==> src/rtl/can_tx_serializer.sv <==
// CAN transmit serializer: shifts header and data MSB-first with on-the-fly CRC-15, then the CRC.
// Optional CAN_TX_BITPOS_EN adds a bitpos output giving the frame index of the bit on txbit.
module can_tx_serializer #(
    parameter logic [14:0] CRC_POLY  = 15'h4599,
    parameter int          MAX_BYTES = 8
) (
    input  logic        clock,
    input  logic        reset,
    input  logic        load,
    input  logic        abort,
    input  logic        bit_en,
    input  logic [38:0] message,
    input  logic        extended,
    input  logic [3:0]  tmlen,
    input  logic [63:0] data,
    output logic        txbit,
    output logic        busy,
    output logic        done,
    output logic [14:0] crc
`ifdef CAN_TX_BITPOS_EN
    ,
    output logic [6:0]  bitpos
`endif
);

    typedef enum logic [2:0] {IDLE, HEADER, DATA, CRCF, FIN} state_t;
    localparam logic [3:0] MAXB = 4'(MAX_BYTES);

    state_t      state_q, state_d;
    logic [38:0] msg_q, msg_d;
    logic        ext_q, ext_d;
    logic [63:0] data_q, data_d;
    logic [3:0]  nbytes_q, nbytes_d;
    logic [6:0]  cnt_q, cnt_d;
    logic        txbit_q, txbit_d;
    logic        busy_q, busy_d;
    logic        done_q, done_d;
    logic [14:0] crc_q, crc_d;

    logic [5:0]  hidx, didx;
    logic        cur_bit;
    logic [14:0] crc_nx;
    logic        last_hdr, last_data;

`ifdef CAN_TX_BITPOS_EN
    logic [6:0]  gcnt_q, gcnt_d;
`endif

    always_comb begin
        // Basic frames send message[38] (SOF) followed by message[17:0]
        hidx      = ext_q ? 6'd38 - cnt_q[5:0]
                          : ((cnt_q == 7'd0) ? 6'd38 : 6'd18 - cnt_q[5:0]);
        didx      = 6'd63 - cnt_q[5:0];
        cur_bit   = (state_q == DATA) ? data_q[didx] : msg_q[hidx];
        crc_nx    = {crc_q[13:0], 1'b0} ^ ((cur_bit ^ crc_q[14]) ? CRC_POLY : 15'd0);
        last_hdr  = cnt_q == (ext_q ? 7'd38 : 7'd18);
        last_data = cnt_q == ({nbytes_q, 3'b000} - 7'd1);

        state_d  = state_q;
        msg_d    = msg_q;
        ext_d    = ext_q;
        data_d   = data_q;
        nbytes_d = nbytes_q;
        cnt_d    = cnt_q;
        txbit_d  = txbit_q;
        busy_d   = busy_q;
        done_d   = 1'b0;
        crc_d    = crc_q;
`ifdef CAN_TX_BITPOS_EN
        gcnt_d   = gcnt_q;
`endif

        case (state_q)
            IDLE: begin
                if (load) begin
                    msg_d    = message;
                    ext_d    = extended;
                    data_d   = data;
                    nbytes_d = (tmlen > MAXB) ? MAXB : tmlen;
                    crc_d    = 15'd0;
                    cnt_d    = 7'd0;
                    busy_d   = 1'b1;
                    state_d  = HEADER;
`ifdef CAN_TX_BITPOS_EN
                    gcnt_d   = 7'd0;
`endif
                end
            end
            HEADER, DATA: begin
                if (bit_en) begin
                    txbit_d = cur_bit;
                    crc_d   = crc_nx;
                    cnt_d   = cnt_q + 7'd1;
                    if (state_q == HEADER && last_hdr) begin
                        cnt_d   = 7'd0;
                        state_d = (nbytes_q != 4'd0) ? DATA : CRCF;
                    end else if (state_q == DATA && last_data) begin
                        cnt_d   = 7'd0;
                        state_d = CRCF;
                    end
`ifdef CAN_TX_BITPOS_EN
                    gcnt_d  = gcnt_q + 7'd1;
`endif
                end
            end
            CRCF: begin
                // crc_q is frozen here and acts as the snapshot being shifted out
                if (bit_en) begin
                    txbit_d = crc_q[4'd14 - cnt_q[3:0]];
                    cnt_d   = cnt_q + 7'd1;
                    if (cnt_q == 7'd14) begin
                        cnt_d   = 7'd0;
                        state_d = FIN;
                    end
`ifdef CAN_TX_BITPOS_EN
                    gcnt_d  = gcnt_q + 7'd1;
`endif
                end
            end
            FIN: begin
                if (bit_en) begin
                    txbit_d = 1'b1;
                    done_d  = 1'b1;
                    busy_d  = 1'b0;
                    state_d = IDLE;
`ifdef CAN_TX_BITPOS_EN
                    gcnt_d  = 7'd0;
`endif
                end
            end
            default: state_d = IDLE;
        endcase

        if (abort && state_q != IDLE) begin
            state_d = IDLE;
            txbit_d = 1'b1;
            busy_d  = 1'b0;
            done_d  = 1'b0;
            cnt_d   = 7'd0;
            crc_d   = crc_q;
`ifdef CAN_TX_BITPOS_EN
            gcnt_d  = 7'd0;
`endif
        end
    end

    always_ff @(posedge clock or posedge reset) begin
        if (reset) begin
            state_q  <= IDLE;
            msg_q    <= '0;
            ext_q    <= 1'b0;
            data_q   <= '0;
            nbytes_q <= '0;
            cnt_q    <= '0;
            txbit_q  <= 1'b1;
            busy_q   <= 1'b0;
            done_q   <= 1'b0;
            crc_q    <= '0;
        end else begin
            state_q  <= state_d;
            msg_q    <= msg_d;
            ext_q    <= ext_d;
            data_q   <= data_d;
            nbytes_q <= nbytes_d;
            cnt_q    <= cnt_d;
            txbit_q  <= txbit_d;
            busy_q   <= busy_d;
            done_q   <= done_d;
            crc_q    <= crc_d;
        end
    end

`ifdef CAN_TX_BITPOS_EN
    always_ff @(posedge clock or posedge reset) begin
        if (reset) gcnt_q <= '0;
        else       gcnt_q <= gcnt_d;
    end
    assign bitpos = (gcnt_q == 7'd0) ? 7'd0 : gcnt_q - 7'd1;
`endif

    assign txbit = txbit_q;
    assign busy  = busy_q;
    assign done  = done_q;
    assign crc   = crc_q;

endmodule

==> config.mk <==
export PLATFORM = ihp-sg13g2
export DESIGN_NAME = can_tx_serializer
export DESIGN_NICKNAME = d
export VERILOG_FILES = /design/src/rtl/can_tx_serializer.sv
export SDC_FILE = /design/constraint.sdc
export NUM_CORES = 1
export LEC_CHECK = 0
export BUFFER_PORTS_ARGS = -buffer_cell sg13g2_buf_2
export CORE_MARGIN = 18
export CORE_UTILIZATION = 45
export DETAILED_ROUTE_END_ITERATION = 12
export MAX_ROUTING_LAYER = Metal4
export PLACE_DENSITY = 0.66
export SKIP_LAST_GASP = 1
export SYNTH_ARGS = -nofsm -noshare
export SYNTH_HDL_FRONTEND = slang
export SYNTH_SLANG_ARGS = --single-unit
==> constraint.sdc <==
create_clock -name clock -period 5.3 [get_ports clock]
set_input_delay 1.06 -clock clock [delete_from_list [all_inputs] [get_ports clock]]
set_output_delay 1.06 -clock clock [all_outputs]
set_load 0.005 [all_outputs]
== After elaboration in Yosys (flattened, before gate mapping) ==
Cells that the tools add are included.

* Add/subtract/negate cells: 6
* Order comparisons: 4
* Equality and inequality tests: 15
* Multiplexer cells: 45
* Bitwise gates (word level): 3
* Reduce and logical (&&, ||, !) cells: 18

{| class="wikitable"
|+ Operator list
! kind !! count
|-
| 7-bit two-way mux || 7
|-
| 15-bit two-way mux || 3
|-
| 15-bit case mux with 2 select lines || 1
|-
| 3-bit two-way mux || 8
|-
| 7-bit case mux with 3 select lines || 1
|-
| 6-bit two-way mux || 3
|-
| 1-bit two-way mux || 15
|-
| 3-bit inequality test, second input constant || 5
|-
| 15-bit XOR || 1
|-
| 6-bit by 7-bit < comparator with 1-bit output, second input constant || 2
|-
| 1-bit binary-select mux with 6-bit select || 2
|-
| 3-bit case mux with 4 select lines || 1
|-
| 4-bit AND reduction || 3
|-
| 4-bit nonzero test || 3
|-
| 6-bit subtractor, first input constant || 2
|-
| 7-bit by 1-bit adder with 7-bit output, second input constant || 1
|-
| 7-bit by 4-bit equality test with 1-bit output, second input constant || 1
|-
| 7-bit by 6-bit equality test with 1-bit output || 1
|-
| 7-bit equality test || 1
|-
| 7-bit zero test || 1
|-
| 7-bit by 1-bit subtractor with 7-bit output, second input constant || 1
|-
| 3-bit by 2-bit equality test with 1-bit output, second input constant || 2
|-
| 6-bit AND reduction || 1
|-
| 3-bit nonzero test || 2
|-
| 20 further kinds || 23
|}

* Register bits after elaboration: 136
* Input port bits: 113
* Word-level logic and storage cells: 101

== Logic depth before layout (Yosys ltp) ==
Gate-level depths: netlist (run 1).

* Depth in word-level cells: 11
* Gate-level depth with buffers: 13
* Mapped depth without buffers: 9

== Worst setup path after synthesis (run 1) ==
Ideal clock, no wire load.

* Path type: input to register
* From: input abort
* To: register crc_q[1], in the netlist crc[1]
* Data arrival time: 1.935 ns
* Required time: 5.172 ns
* Slack: 3.237 ns
* Cell stages on the path: 9
* Cells stage by stage: buf_1 > nand2b_1 > nand2_1 > a22oi_1 > buf_1 > buf_2 > buf_2 > nand3_1 > o21ai_1

* Cells in the longest elaborated chain, start to end: 3

{| class="wikitable"
|+ RTL lines
! item !! RTL line !! source
|-
| from (decl) || 10 || <nowiki>input logic abort,</nowiki>
|-
| 1-bit logical AND || 134 || <nowiki>if (abort && state_q != IDLE) begin</nowiki>
|-
| 1-bit inverter (no source line) || n/a ||
|-
| 4-bit AND reduction (no source line) || n/a ||
|-
| to (signal assigned) || 169 || <nowiki>crc_q <= crc_d;</nowiki>
|-
| to (decl) || 38 || <nowiki>logic [14:0] crc_q, crc_d;</nowiki>
|}

Every way passes these cells.
A chain may end at the register's enable or synchronous reset.

== Worst setup path in the final report (run 1) ==
* From: register cnt_q[1]
* To: register crc_q[10], in the netlist crc[10]

* Cells in the longest elaborated chain, start to end: 11
* Elaborated cells between the ends (all ways): 16
* Those cells by class: add/sub: 3; mux: 10; bitwise: 2; reduce/logical: 1

{| class="wikitable"
|+ RTL lines
! item !! RTL line !! source
|-
| from (decl) || 34 || <nowiki>logic [6:0] cnt_q, cnt_d;</nowiki>
|-
| from (signal assigned) || 165 || <nowiki>cnt_q <= cnt_d;</nowiki>
|-
| 5-bit by 6-bit subtractor with 6-bit output / 7-bit zero test (equally long branches) || 52 || <nowiki>: ((cnt_q == 7'd0) ? 6'd38 : 6'd18 - cnt_q[5:0]);</nowiki>
|-
| 6-bit two-way mux || 52 ||
|-
| 6-bit two-way mux || 51 || <nowiki>hidx = ext_q ? 6'd38 - cnt_q[5:0]</nowiki>
|-
| 1-bit binary-select mux with 6-bit select || 54 || <nowiki>cur_bit = (state_q == DATA) ? data_q[didx] : msg_q[hidx];</nowiki>
|-
| 1-bit two-way mux (not written as such) || 54 ||
|-
| 1-bit two-way mux * || 54 ||
|-
| 1-bit XOR * || 55 || <nowiki>crc_nx = {crc_q[13:0], 1'b0} ^ ((cur_bit ^ crc_q[14]) ? CRC_POLY : 15'd0);</nowiki>
|-
| 15-bit two-way mux * || 55 ||
|-
| 15-bit XOR * || 55 ||
|-
| 15-bit two-way mux * || 90 || <nowiki>if (bit_en) begin</nowiki>
|-
| 15-bit case mux with 2 select lines * || 73 || <nowiki>case (state_q)</nowiki>
|}

Mark *: on every way between the ends. The rest lies on a longest branch, timed or not. The select of a mux whose other input is x is not followed.

==> results of run 1 <==
==> state kept, by name (all words and copies together) (netlist names) <==
name      flops
data_q       64
msg_q        39
crc          15
cnt_q         7
nbytes_q      4
state_q       3
busy          1
done          1
ext_q         1
txbit         1
==> worst max-delay path, cell delays in order, from the launching register on <==
cell	delay [ns]
dfrbpq_1	0.31
buf_1	0.21
buf_1	0.26
buf_1	0.27
buf_1	0.24
nor2b_1	0.23
a221oi_1	0.13
a21o_1	0.13
a22oi_1	0.09
and4_1	0.17
a221oi_1	0.19
nand3_1	0.15
buf_1	0.18
a21o_1	0.14
nand3_1	0.07
==> cells in the mapped netlist (8+ instances only) <==
cell / n / area, um2
a21o_1: 25 / 317.5
a21oi_1: 21 / 190.5
a221oi_1: 9 / 130.6
a22oi_1: 12 / 130.2
buf_1: 28 / 203.2
buf_2: 12 / 108.9
buf_4: 8 / 116.1
dfrbpq_1: 136 / 6662
inv_1: 30 / 163.3
mux2_1: 122 / 2214
mux4_1: 26 / 990.7
nand2_1: 34 / 246.8
nand2b_1: 14 / 127.0
nand3_1: 34 / 308.4
nand4_1: 8 / 87.09
nor2_1: 27 / 196.0
nor2b_1: 11 / 99.79
nor3_1: 19 / 172.4
o21ai_1: 43 / 390.1
==> area by class of cell <==
cell class / instances / area [um2] / share of cell area, %
clock inverter: 8 / 43.55 / 0.2685
multi-input combinational: 443 / 6084 / 37.51
inverter: 32 / 177.8 / 1.096
timing repair buffer: 208 / 1745 / 10.76
clock buffer: 49 / 1504 / 9.275
sequential: 136 / 6662 / 41.08
==> worst paths after layout <==
check	from	to	slack, ns
min in group asynchronous	reset	data_q[49]	1.00
worst max-delay path	cnt_q[1]	crc[10]	2.38
worst min register to register	txbit	txbit	0.30
worst min-delay path	txbit	txbit	0.30
worst max register to register	cnt_q[1]	crc[10]	2.38
max in group asynchronous	reset	crc[7]	3.31
==> per-stage QoR <==
step	utilization, %	worst slack, ns	total power, mW	cells	hold WS, ns
after floorplan	-	1.710	3.514	666	0.2695
final	55.17	2.384	5.108	876	0.2965
after global placement	49.91	2.450	3.790	819	0.2886
after CTS	55.17	2.363	5.128	876	0.2992
after global routing	55.17	2.152	5.357	876	0.3208
after detailed placement	49.91	2.363	3.847	819	0.2923
==> kinds of logic (layout without fill, tap and decap cells) <==
logic type                Yosys count  count (layout)  share of synthesized area (%)
xor gates and xnor gates            9               9                         0.9649
buffers and inverters              87             297                          5.857
and+or+nand+nor                   175             175                          11.63
DFF                               136             136                          49.21
muxes                             148             148                          23.67
AOI/OAI and AO/OA                 111             111                          8.668
==> power by group <==
| group | switching [mW] | total [mW] | internal [mW] |
|---|---|---|---|
| clock | 0.374 | 1.27 | 0.898 |
| sequential | 0.223 | 2.28 | 2.05 |
| combinational | 0.700 | 1.56 | 0.859 |
| total | 1.30 | 5.11 | 3.81 |
==> per-layer routing <==
metal	vias to the layer above	part of all wire [%]
Metal3	114	45
Metal2	2602	53
Metal5	-	0
Metal1	2954	-
Metal4	0	2.1
==> qor.yml, run 1 <==
synth:
  syn_area_um2: 13540
  synth-seq-area-share_pct: 49.21
  ys_ff_latch: 136
  synth-main-ff-cell: "dfrbpq_1"
  ys_types: 36
  synthCells: 666
  yosysWarningCount: 1
  synth_fp_nets: 779
  synth_area_per_cell_um2: 20.33
worst_hold_path:
  hold_depth: 2
  hold_path_class: "register to register"
sta:
  slew_headroom_pct: 83.52
  finalCritPeriodShare_pct: 55.02
  rsz0062_at_grt: "false"
  timing.setup.tns_ns: 0
  finClkSkew_ns: 0.007185
  maxSlewViolCount: 0
  tightest_slew_ns: 0.4132
  hold_viol: 0
  post-route-min-period_ns: 2.916
  drv_fanout: 1
  clock.fmax_mhz: 342.9
  setup_viol: 0
clocking:
  clock_latency_ns: 0.37
  numCtsBuffers: 49
  cts_setup_buffers: 0
  cts_sinks: 136
  ctsResizeCount: 0
  ctsLongestPathBuffers: 3
  cts-htree-levels: 5
  hold_buffers: 0
  cts-root-buf: "buf_8"
  cts_tree: "done"
  cts.clk_slew.worst_paths_ns: 0.02
drt:
  drt-wirelength-per-cell_um: 31.57
  wl_metal2_um: 14740
  drt_iter0_drc: 313
  routed_wl_um: 27660
  route.detailed.drc: 0
  detail_route.first_pass.iterations: 5
  wl_metal4_um: 572
  vias: 5670
  wl_metal3_um: 12350
  via_per_inst: 6.473
  detail-route-antenna-nets: 0
outcome:
  status: "finished, violations left"
  violations: "max-fanout violations"
setup_path:
  r2r_cells: 14
  required_ns: 5.54
  crit_arrival_ns: 3.16
  path_class: "register to register"
  worst_setup_path_end_kind: "register"
  path_max_fanout: 8
  start_kind: "register"
layout:
  mostFrequentLayoutCells: "136 x dfrbpq_1, 130 x buf_2, 122 x mux2_1, 78 x buf_1, 43 x o21ai_1"
  antennaDiodeCount: 0
  final_layout_size_suffix_gt1_share_pct: 21.12
  final_common_cell: "dfrbpq_1"
  final_cell_area_um2: 16220
  nFillCells: 1569
  layout.nets: 983
  area_delta_synth_final_pct: 19.78
die:
  rows: 45
  n_tap_cell: 0
  core_area_um2: 29390
  die_w_um: 209.5
  die_h_um: 209.5
  dieArea_um2: 43870
  io_pins: 131
  initial_core_util_pct: 46.06
global_route:
  grt_max_degree: 17
  antenna_found_initial: 0
  grt_pass1_wl_um: 42730
  use_metal4_pct: 0
  grt_pass1_vias: 6195
  grt_use_total_pct: 11.62
  globalRoutemetal2Util_pct: 21.11
  grt_use_metal3_pct: 13.26
  busiest_layer: "Metal2"
  grt-ovfl-total: 0
run:
  cap_violations: 0
power:
  vdd_ir_drop_max_v: 0.002917
  leakagePower_nw: 941.2
  powerDensity_nw_per_um2: 315.0
place:
  post_dp_cell_area_um2: 14670
  port_buffers: 130
  gp_congestion: 0.7063
  place_hpwl_um: 21550
No activity file was read; power rests on OpenSTA's default activity.
==> inputs of run 2 (changes only) <==
clock period = 2.85 ns   (was 5.3 ns; I/O delays follow)
==> run 2 against run 1 <==
  * The run still ends with max-fanout violations unresolved
  * Worst setup slack got worse by 2.0 ns
  * Largest cell class unchanged
  * Highest routed layer unchanged
  * Clock skew fell by 0.00053 ns
  * Maximum frequency rose by 16%
==> qor.yml, run 2 (synthesis gave the netlist of run 1 again) <==
clocking:
  cts.clk_slew.worst_paths_ns: 0.02  # about the same
  hold_buffers: 0  # unchanged
  cts_sinks: 136  # unchanged
  clock_latency_ns: 0.37  # about the same
  cts_tree: "done"
  cts-htree-levels: 5  # unchanged
  ctsResizeCount: 0  # unchanged
  numCtsBuffers: 49  # unchanged
  cts-root-buf: "buf_8"
  cts_setup_buffers: 0  # unchanged
  ctsLongestPathBuffers: 3  # unchanged
sta:
  clock.fmax_mhz: 399.0  # +16%
  drv_fanout: 1  # unchanged
  timing.setup.tns_ns: 0  # unchanged
  setup_viol: 0  # unchanged
  tightest_slew_ns: 0.3808  # -0.03243 ns
  finalCritPeriodShare_pct: 87.93  # +33 points
  slew_headroom_pct: 84.81  # +1.3 points
  post-route-min-period_ns: 2.506  # -0.4099 ns
  finClkSkew_ns: 0.006657  # -0.0005285 ns
  hold_viol: 0  # unchanged
  maxSlewViolCount: 0  # unchanged
  rsz0062_at_grt: "false"
layout:
  mostFrequentLayoutCells: "136 x dfrbpq_1, 134 x buf_2, 122 x mux2_1, 76 x buf_1, 43 x o21ai_1"
  final_cell_area_um2: 16240  # +0.15%
  final_layout_size_suffix_gt1_share_pct: 21.64  # +0.52 points
  largest_register_ffs: 64  # unchanged
  nFillCells: 1540  # -1.8%
  area_delta_synth_final_pct: 19.95
  antennaDiodeCount: 0  # unchanged
  layout.nets: 985  # +0.20%
  final_common_cell: "dfrbpq_1"
  final_core_util_pct: 55.25  # +0.080 points
  top_register: "data_q"
drt:
  routed_wl_um: 27870  # +0.77%
  drt_iter0_drc: 276  # -12%
  detail-route-antenna-nets: 0  # unchanged
  via_per_inst: 6.563  # +1.4%
  route.detailed.drc: 0  # unchanged
  vias: 5762  # +1.6%
  drt-wirelength-per-cell_um: 31.74  # +0.54%
  detail_route.first_pass.iterations: 4  # -1
setup_path:
  critPathTopFamily: "buffers and inverters"
  path_buf_inv: 4  # -1
  path_class: "register to register"
  crit_path_start: "cnt_q[0]"
  path_max_fanout: 8  # unchanged
  r2r_cells: 13  # -1
  crit_path_max_incr_delay_ns: 0.34  # +0.03 ns
  reg2reg_to: "crc[10]"
  crit_arrival_ns: 2.74  # -0.42 ns
  path_depth: 13  # -1
  worst_setup_path_end_kind: "register"
  rrSetupSlack_ns: 0.34  # -2.04 ns
  slowest_stage: "a221oi_1"
  required_ns: 3.09  # -2.45 ns
  reg2reg_from: "cnt_q[0]"
  start_kind: "register"
  cp-endpoint: "crc[10]"
  crit_top_cell: "nand3_1"
  path_cells: "buf_1, buf_2, buf_2, mux2_1, nor2_1, nor2_1, a21o_1, mux4_1, a221oi_1, nand3_1, buf_1, nand3_1, nand3_1"
die:
  n_tap_cell: 0  # unchanged
  core_area_um2: 29390  # unchanged
  die_h_um: 209.5  # unchanged
  initial_core_util_pct: 46.06  # unchanged
  io_pins: 131  # unchanged
  rows: 45  # unchanged
  die_w_um: 209.5  # unchanged
  dieArea_um2: 43870  # unchanged
global_route:
  grt_pass1_vias: 6206  # +0.18%
  antenna_found_initial: 0  # unchanged
  grt_use_total_pct: 11.85  # +0.22 points
  grt-ovfl-total: 0  # unchanged
  grt_max_degree: 17  # unchanged
  grt_pass1_wl_um: 44000  # +3.0%
place:
  place_hpwl_um: 21700  # +0.70%
  post_dp_cell_area_um2: 14690  # +0.16%
  port_buffers: 130  # unchanged
  gp_congestion: 0.7204  # +2.0%
power:
  vdd_ir_drop_max_v: 0.006445  # +120%
  powerDensity_nw_per_um2: 586.9  # +86%
  power_mw: 9.532  # +87%
  leakagePower_nw: 943.0  # +0.19%
worst_hold_path:
  hold_path_class: "register to register"
outcome:
  status: "finished, violations left"
  violations: "max-fanout violations"
run:
  cap_violations: 0  # unchanged
==> run 2: changes by cell type in the layout (fill, tap and decap cells not counted) <==
cell | before | now
buf_1 | 78 | 76
buf_2 | 130 | 134
inv_1 | 38 | 37
inv_2 | 2 | 3
==> run 2: power by group <==
part           total, mW  switching, mW  internal [mW]
clock               2.37          0.697           1.67
sequential          4.23          0.413           3.82
combinational       2.93           1.33           1.60
==> run 2: per-layer routing <==
layer / track usage [%] / up-vias / wire, um
Metal1: - / 2963 / -
Metal2: 21.11 / 2670 / 14640
Metal3: 13.77 / 129 / 12710
Metal4: 0.09006 / 0 / 523
Metal5: - / - / 0
==> run 2: layout make-up <==
| type | count | area, um2 | area share [%] |
|---|---|---|---|
| Timing Repair Buffer | 210 | 1767 | 10.88 |
| Inverter | 32 | 179.6 | 1.106 |
| Sequential cell | 136 | 6662 | 41.02 |
| Clock buffer | 49 | 1504 | 9.262 |
| Multi-Input combinational cell | 443 | 6084 | 37.46 |
| Clock inverter | 8 | 43.55 | 0.2681 |
==> run 2: worst min-delay path by stage <==
stage               startpoint  endpoint  slack (ns)  cells after the start
floorplan                txbit     txbit        0.27                      2
global placement         txbit     txbit        0.29                      2
detailed placement       txbit     txbit        0.30                      2
CTS                      txbit     txbit        0.30                      2
global route             txbit     txbit        0.32                      2
finish                   txbit     txbit        0.29                      2
==> run 2: tightest hold or removal path, delay by kind of cell (launching register included) <==
kind            cells  cell delay [ns]
flops               1             0.17
compound gates      2             0.08
==> run 2: stage by stage <==
| step | setup WS [ns] | instances | hold WS (ns) |
|---|---|---|---|
| floorplan | 0.8847 | 666 | 0.2695 |
| global placement | 0.4965 | 821 | 0.2934 |
| detailed placement | 0.3809 | 821 | 0.2955 |
| CTS | 0.3818 | 878 | 0.3018 |
| global route | 0.1496 | 878 | 0.3175 |
| finish | 0.3439 | 878 | 0.2933 |
==> inputs of run 3 (changes only) <==
REMOVE_ABC_BUFFERS = 1   (was default)
==> run 3 against run 2 <==
  * The flow still finishes with violations (max-fanout violations)
  * Worst hold slack gained 0.0036 ns
  * Cell count grew 0.68%
  * Die area stayed put
  * Critical path depth down 3
  * Global-route usage down 0.12 points
  * Clock-buffer cell count unchanged
  * Critical path type unchanged
  * Maximum frequency grew 4.9%
  * Wire length decreased by 0.13%
  * Combinational power barely moved
  * Register-to-register slack better by 0.12 ns
==> qor.yml, run 3 (synthesis gave the netlist of run 1 again) <==
layout:
  largest_register_ffs: 64  # unchanged
  final_layout_size_suffix_gt1_share_pct: 21.15  # -0.49 points
  layout.nets: 991  # +0.61%
  area_delta_synth_final_pct: 20.24
  regArea_um2: 6662  # unchanged
  multiInputGateArea_um2: 6084  # unchanged
  top_register: "data_q"
  mostFrequentLayoutCells: "136 x dfrbpq_1, 132 x buf_2, 122 x mux2_1, 84 x buf_1, 43 x o21ai_1"
  antennaDiodeCount: 0  # unchanged
  final_core_util_pct: 55.38  # +0.13 points
  final_cell_area_um2: 16280  # +0.23%
  final_common_cell: "dfrbpq_1"
  nFillCells: 1534  # -0.39%
place:
  pre_cts_ws_ns: 0.4632  # +0.08225 ns
  port_buffers: 130  # unchanged
  gp_congestion: 0.7028  # -2.4%
  post_dp_cell_area_um2: 14730  # +0.26%
  place_hpwl_um: 21650  # -0.23%
die:
  die_w_um: 209.5  # unchanged
  core_area_um2: 29390  # unchanged
  initial_core_util_pct: 46.06  # unchanged
  die_h_um: 209.5  # unchanged
  dieArea_um2: 43870  # unchanged
  n_tap_cell: 0  # unchanged
  io_pins: 131  # unchanged
  rows: 45  # unchanged
power:
  p_seq_share_pct: 44.6  # +0.2 points
  powerDensity_nw_per_um2: 584.8  # -0.37%
  vdd_ir_drop_max_v: 0.005700  # -12%
  switching_share_pct: 25.44  # -0.16 points
  p_switching_mw: 2.422  # -0.76%
  power_frac_clock_pct: 24.8  # about the same
  leakagePower_nw: 942.6  # about the same
  combPwrFrac_pct: 30.6  # -0.2 points
  power.internal_mw: 7.096  # about the same
sta:
  setup_viol: 0  # unchanged
  finClkSkew_ns: 0.02760  # +0.02094 ns
  fin_ws_ns: 0.4613  # +0.1174 ns
  holdWs_ns: 0.2969  # +0.003579 ns
  clock.fmax_mhz: 418.6  # +4.9%
  timing.setup.tns_ns: 0  # unchanged
  rsz0062_at_grt: "false"
  tightest_slew_ns: 0.3722  # -0.008566 ns
  post-route-min-period_ns: 2.389  # -0.1174 ns
  finalCritPeriodShare_pct: 83.81  # -4.1 points
  slew_headroom_pct: 85.16  # +0.34 points
  maxSlewViolCount: 0  # unchanged
  drv_fanout: 1  # unchanged
  hold_viol: 0  # unchanged
drt:
  drt-wirelength-per-cell_um: 31.49  # -0.81%
  routed_wl_um: 27830  # -0.13%
  vias: 5736  # -0.45%
  drt_iter0_drc: 279  # +1.1%
  detail_route.first_pass.iterations: 4  # unchanged
  detail-route-antenna-nets: 0  # unchanged
  via_per_inst: 6.489  # -1.1%
  route.detailed.drc: 0  # unchanged
clocking:
  ctsResizeCount: 0  # unchanged
  cts_setup_buffers: 0  # unchanged
  cts_sinks: 136  # unchanged
  cts.clk_slew.worst_paths_ns: 0.03  # about the same
  hold_buffers: 0  # unchanged
  cts_tree: "done"
  numCtsBuffers: 49  # unchanged
  clock_latency_ns: 0.38  # about the same
  cts-root-buf: "buf_8"
  ctsLongestPathBuffers: 3  # unchanged
  cts-htree-levels: 5  # unchanged
global_route:
  antenna_found_initial: 0  # unchanged
  grt_pass1_vias: 6119  # -1.4%
  grt-ovfl-total: 0  # unchanged
  grt_pass1_wl_um: 43040  # -2.2%
  grt_use_total_pct: 11.72  # -0.12 points
  grt_max_degree: 17  # unchanged
setup_path:
  worst_setup_path_end_kind: "register"
  required_ns: 3.11  # +0.02 ns
  path_max_fanout: 8  # unchanged
  crit_arrival_ns: 2.64  # -0.10 ns
  path_class: "register to register"
  start_kind: "register"
worst_hold_path:
  hold_path_class: "register to register"
outcome:
  status: "finished, violations left"
  violations: "max-fanout violations"
run:
  cap_violations: 0  # unchanged
-- run 3: changes by cell type in the layout (fill, tap and decap cells not counted), sizes merged --
cell,change
buf,+6
-- run 3: area by class of cell --
| type | instances | area share, % |
|---|---|---|
| Timing Repair Buffer | 216 | 11.10 |
| Sequential cell | 136 | 40.93 |
| Clock inverter | 8 | 0.2675 |
| Multi-Input combinational cell | 443 | 37.37 |
| Inverter | 32 | 1.092 |
| Clock buffer | 49 | 9.240 |
-- run 3: per-layer routing --
metal	part of all wire, %	vias to the layer above	GRT usage, %	wire length, um
Metal3	46	88	13.63	12720
Metal1	-	2980	-	-
Metal4	1.5	0	0.01001	422
Metal5	0	-	-	0
Metal2	53	2668	20.96	14690
-- run 3: through the flow --
step	instances	total power, mW
after global placement	827	7.052
final	884	9.519
after CTS	884	9.550
after detailed placement	827	7.156
after global routing	884	9.989
after floorplan	611	6.698
-- run 3: critical path, cell delays in order, from the launching register on --
cell and delay [ns]:
dfrbpq_1 0.22, buf_2 0.18, nand3_1 0.13, a22oi_1 0.32, mux4_1 0.21, mux4_1 0.20, a221oi_1 0.34, nand3_1 0.30
buf_1 0.18, a21o_1 0.14, nand3_1 0.04
-- run 3: power by group through the flow --
stage | Combinational [mW] | Sequential (mW) | Clock (mW)
floorplan | 2.48 | 4.22 | 0
global placement | 2.80 | 4.25 | 0
detailed placement | 2.89 | 4.27 | 0
CTS | 2.91 | 4.26 | 2.38
global route | 3.17 | 4.33 | 2.48
finish | 2.91 | 4.25 | 2.36
-- run 3: final timing paths --
check | startpoint | end | slack (ns) | cells after the start
max reg2reg | cnt_q[0] | crc[3] | 0.46 | 10
min | txbit | txbit | 0.30 | 2
max in group asynchronous | reset | data_q[13] | 1.54 | 5
min in group asynchronous | reset | msg_q[35] | 0.71 | 3
max | cnt_q[0] | crc[3] | 0.46 | 10
min reg2reg | txbit | txbit | 0.30 | 2
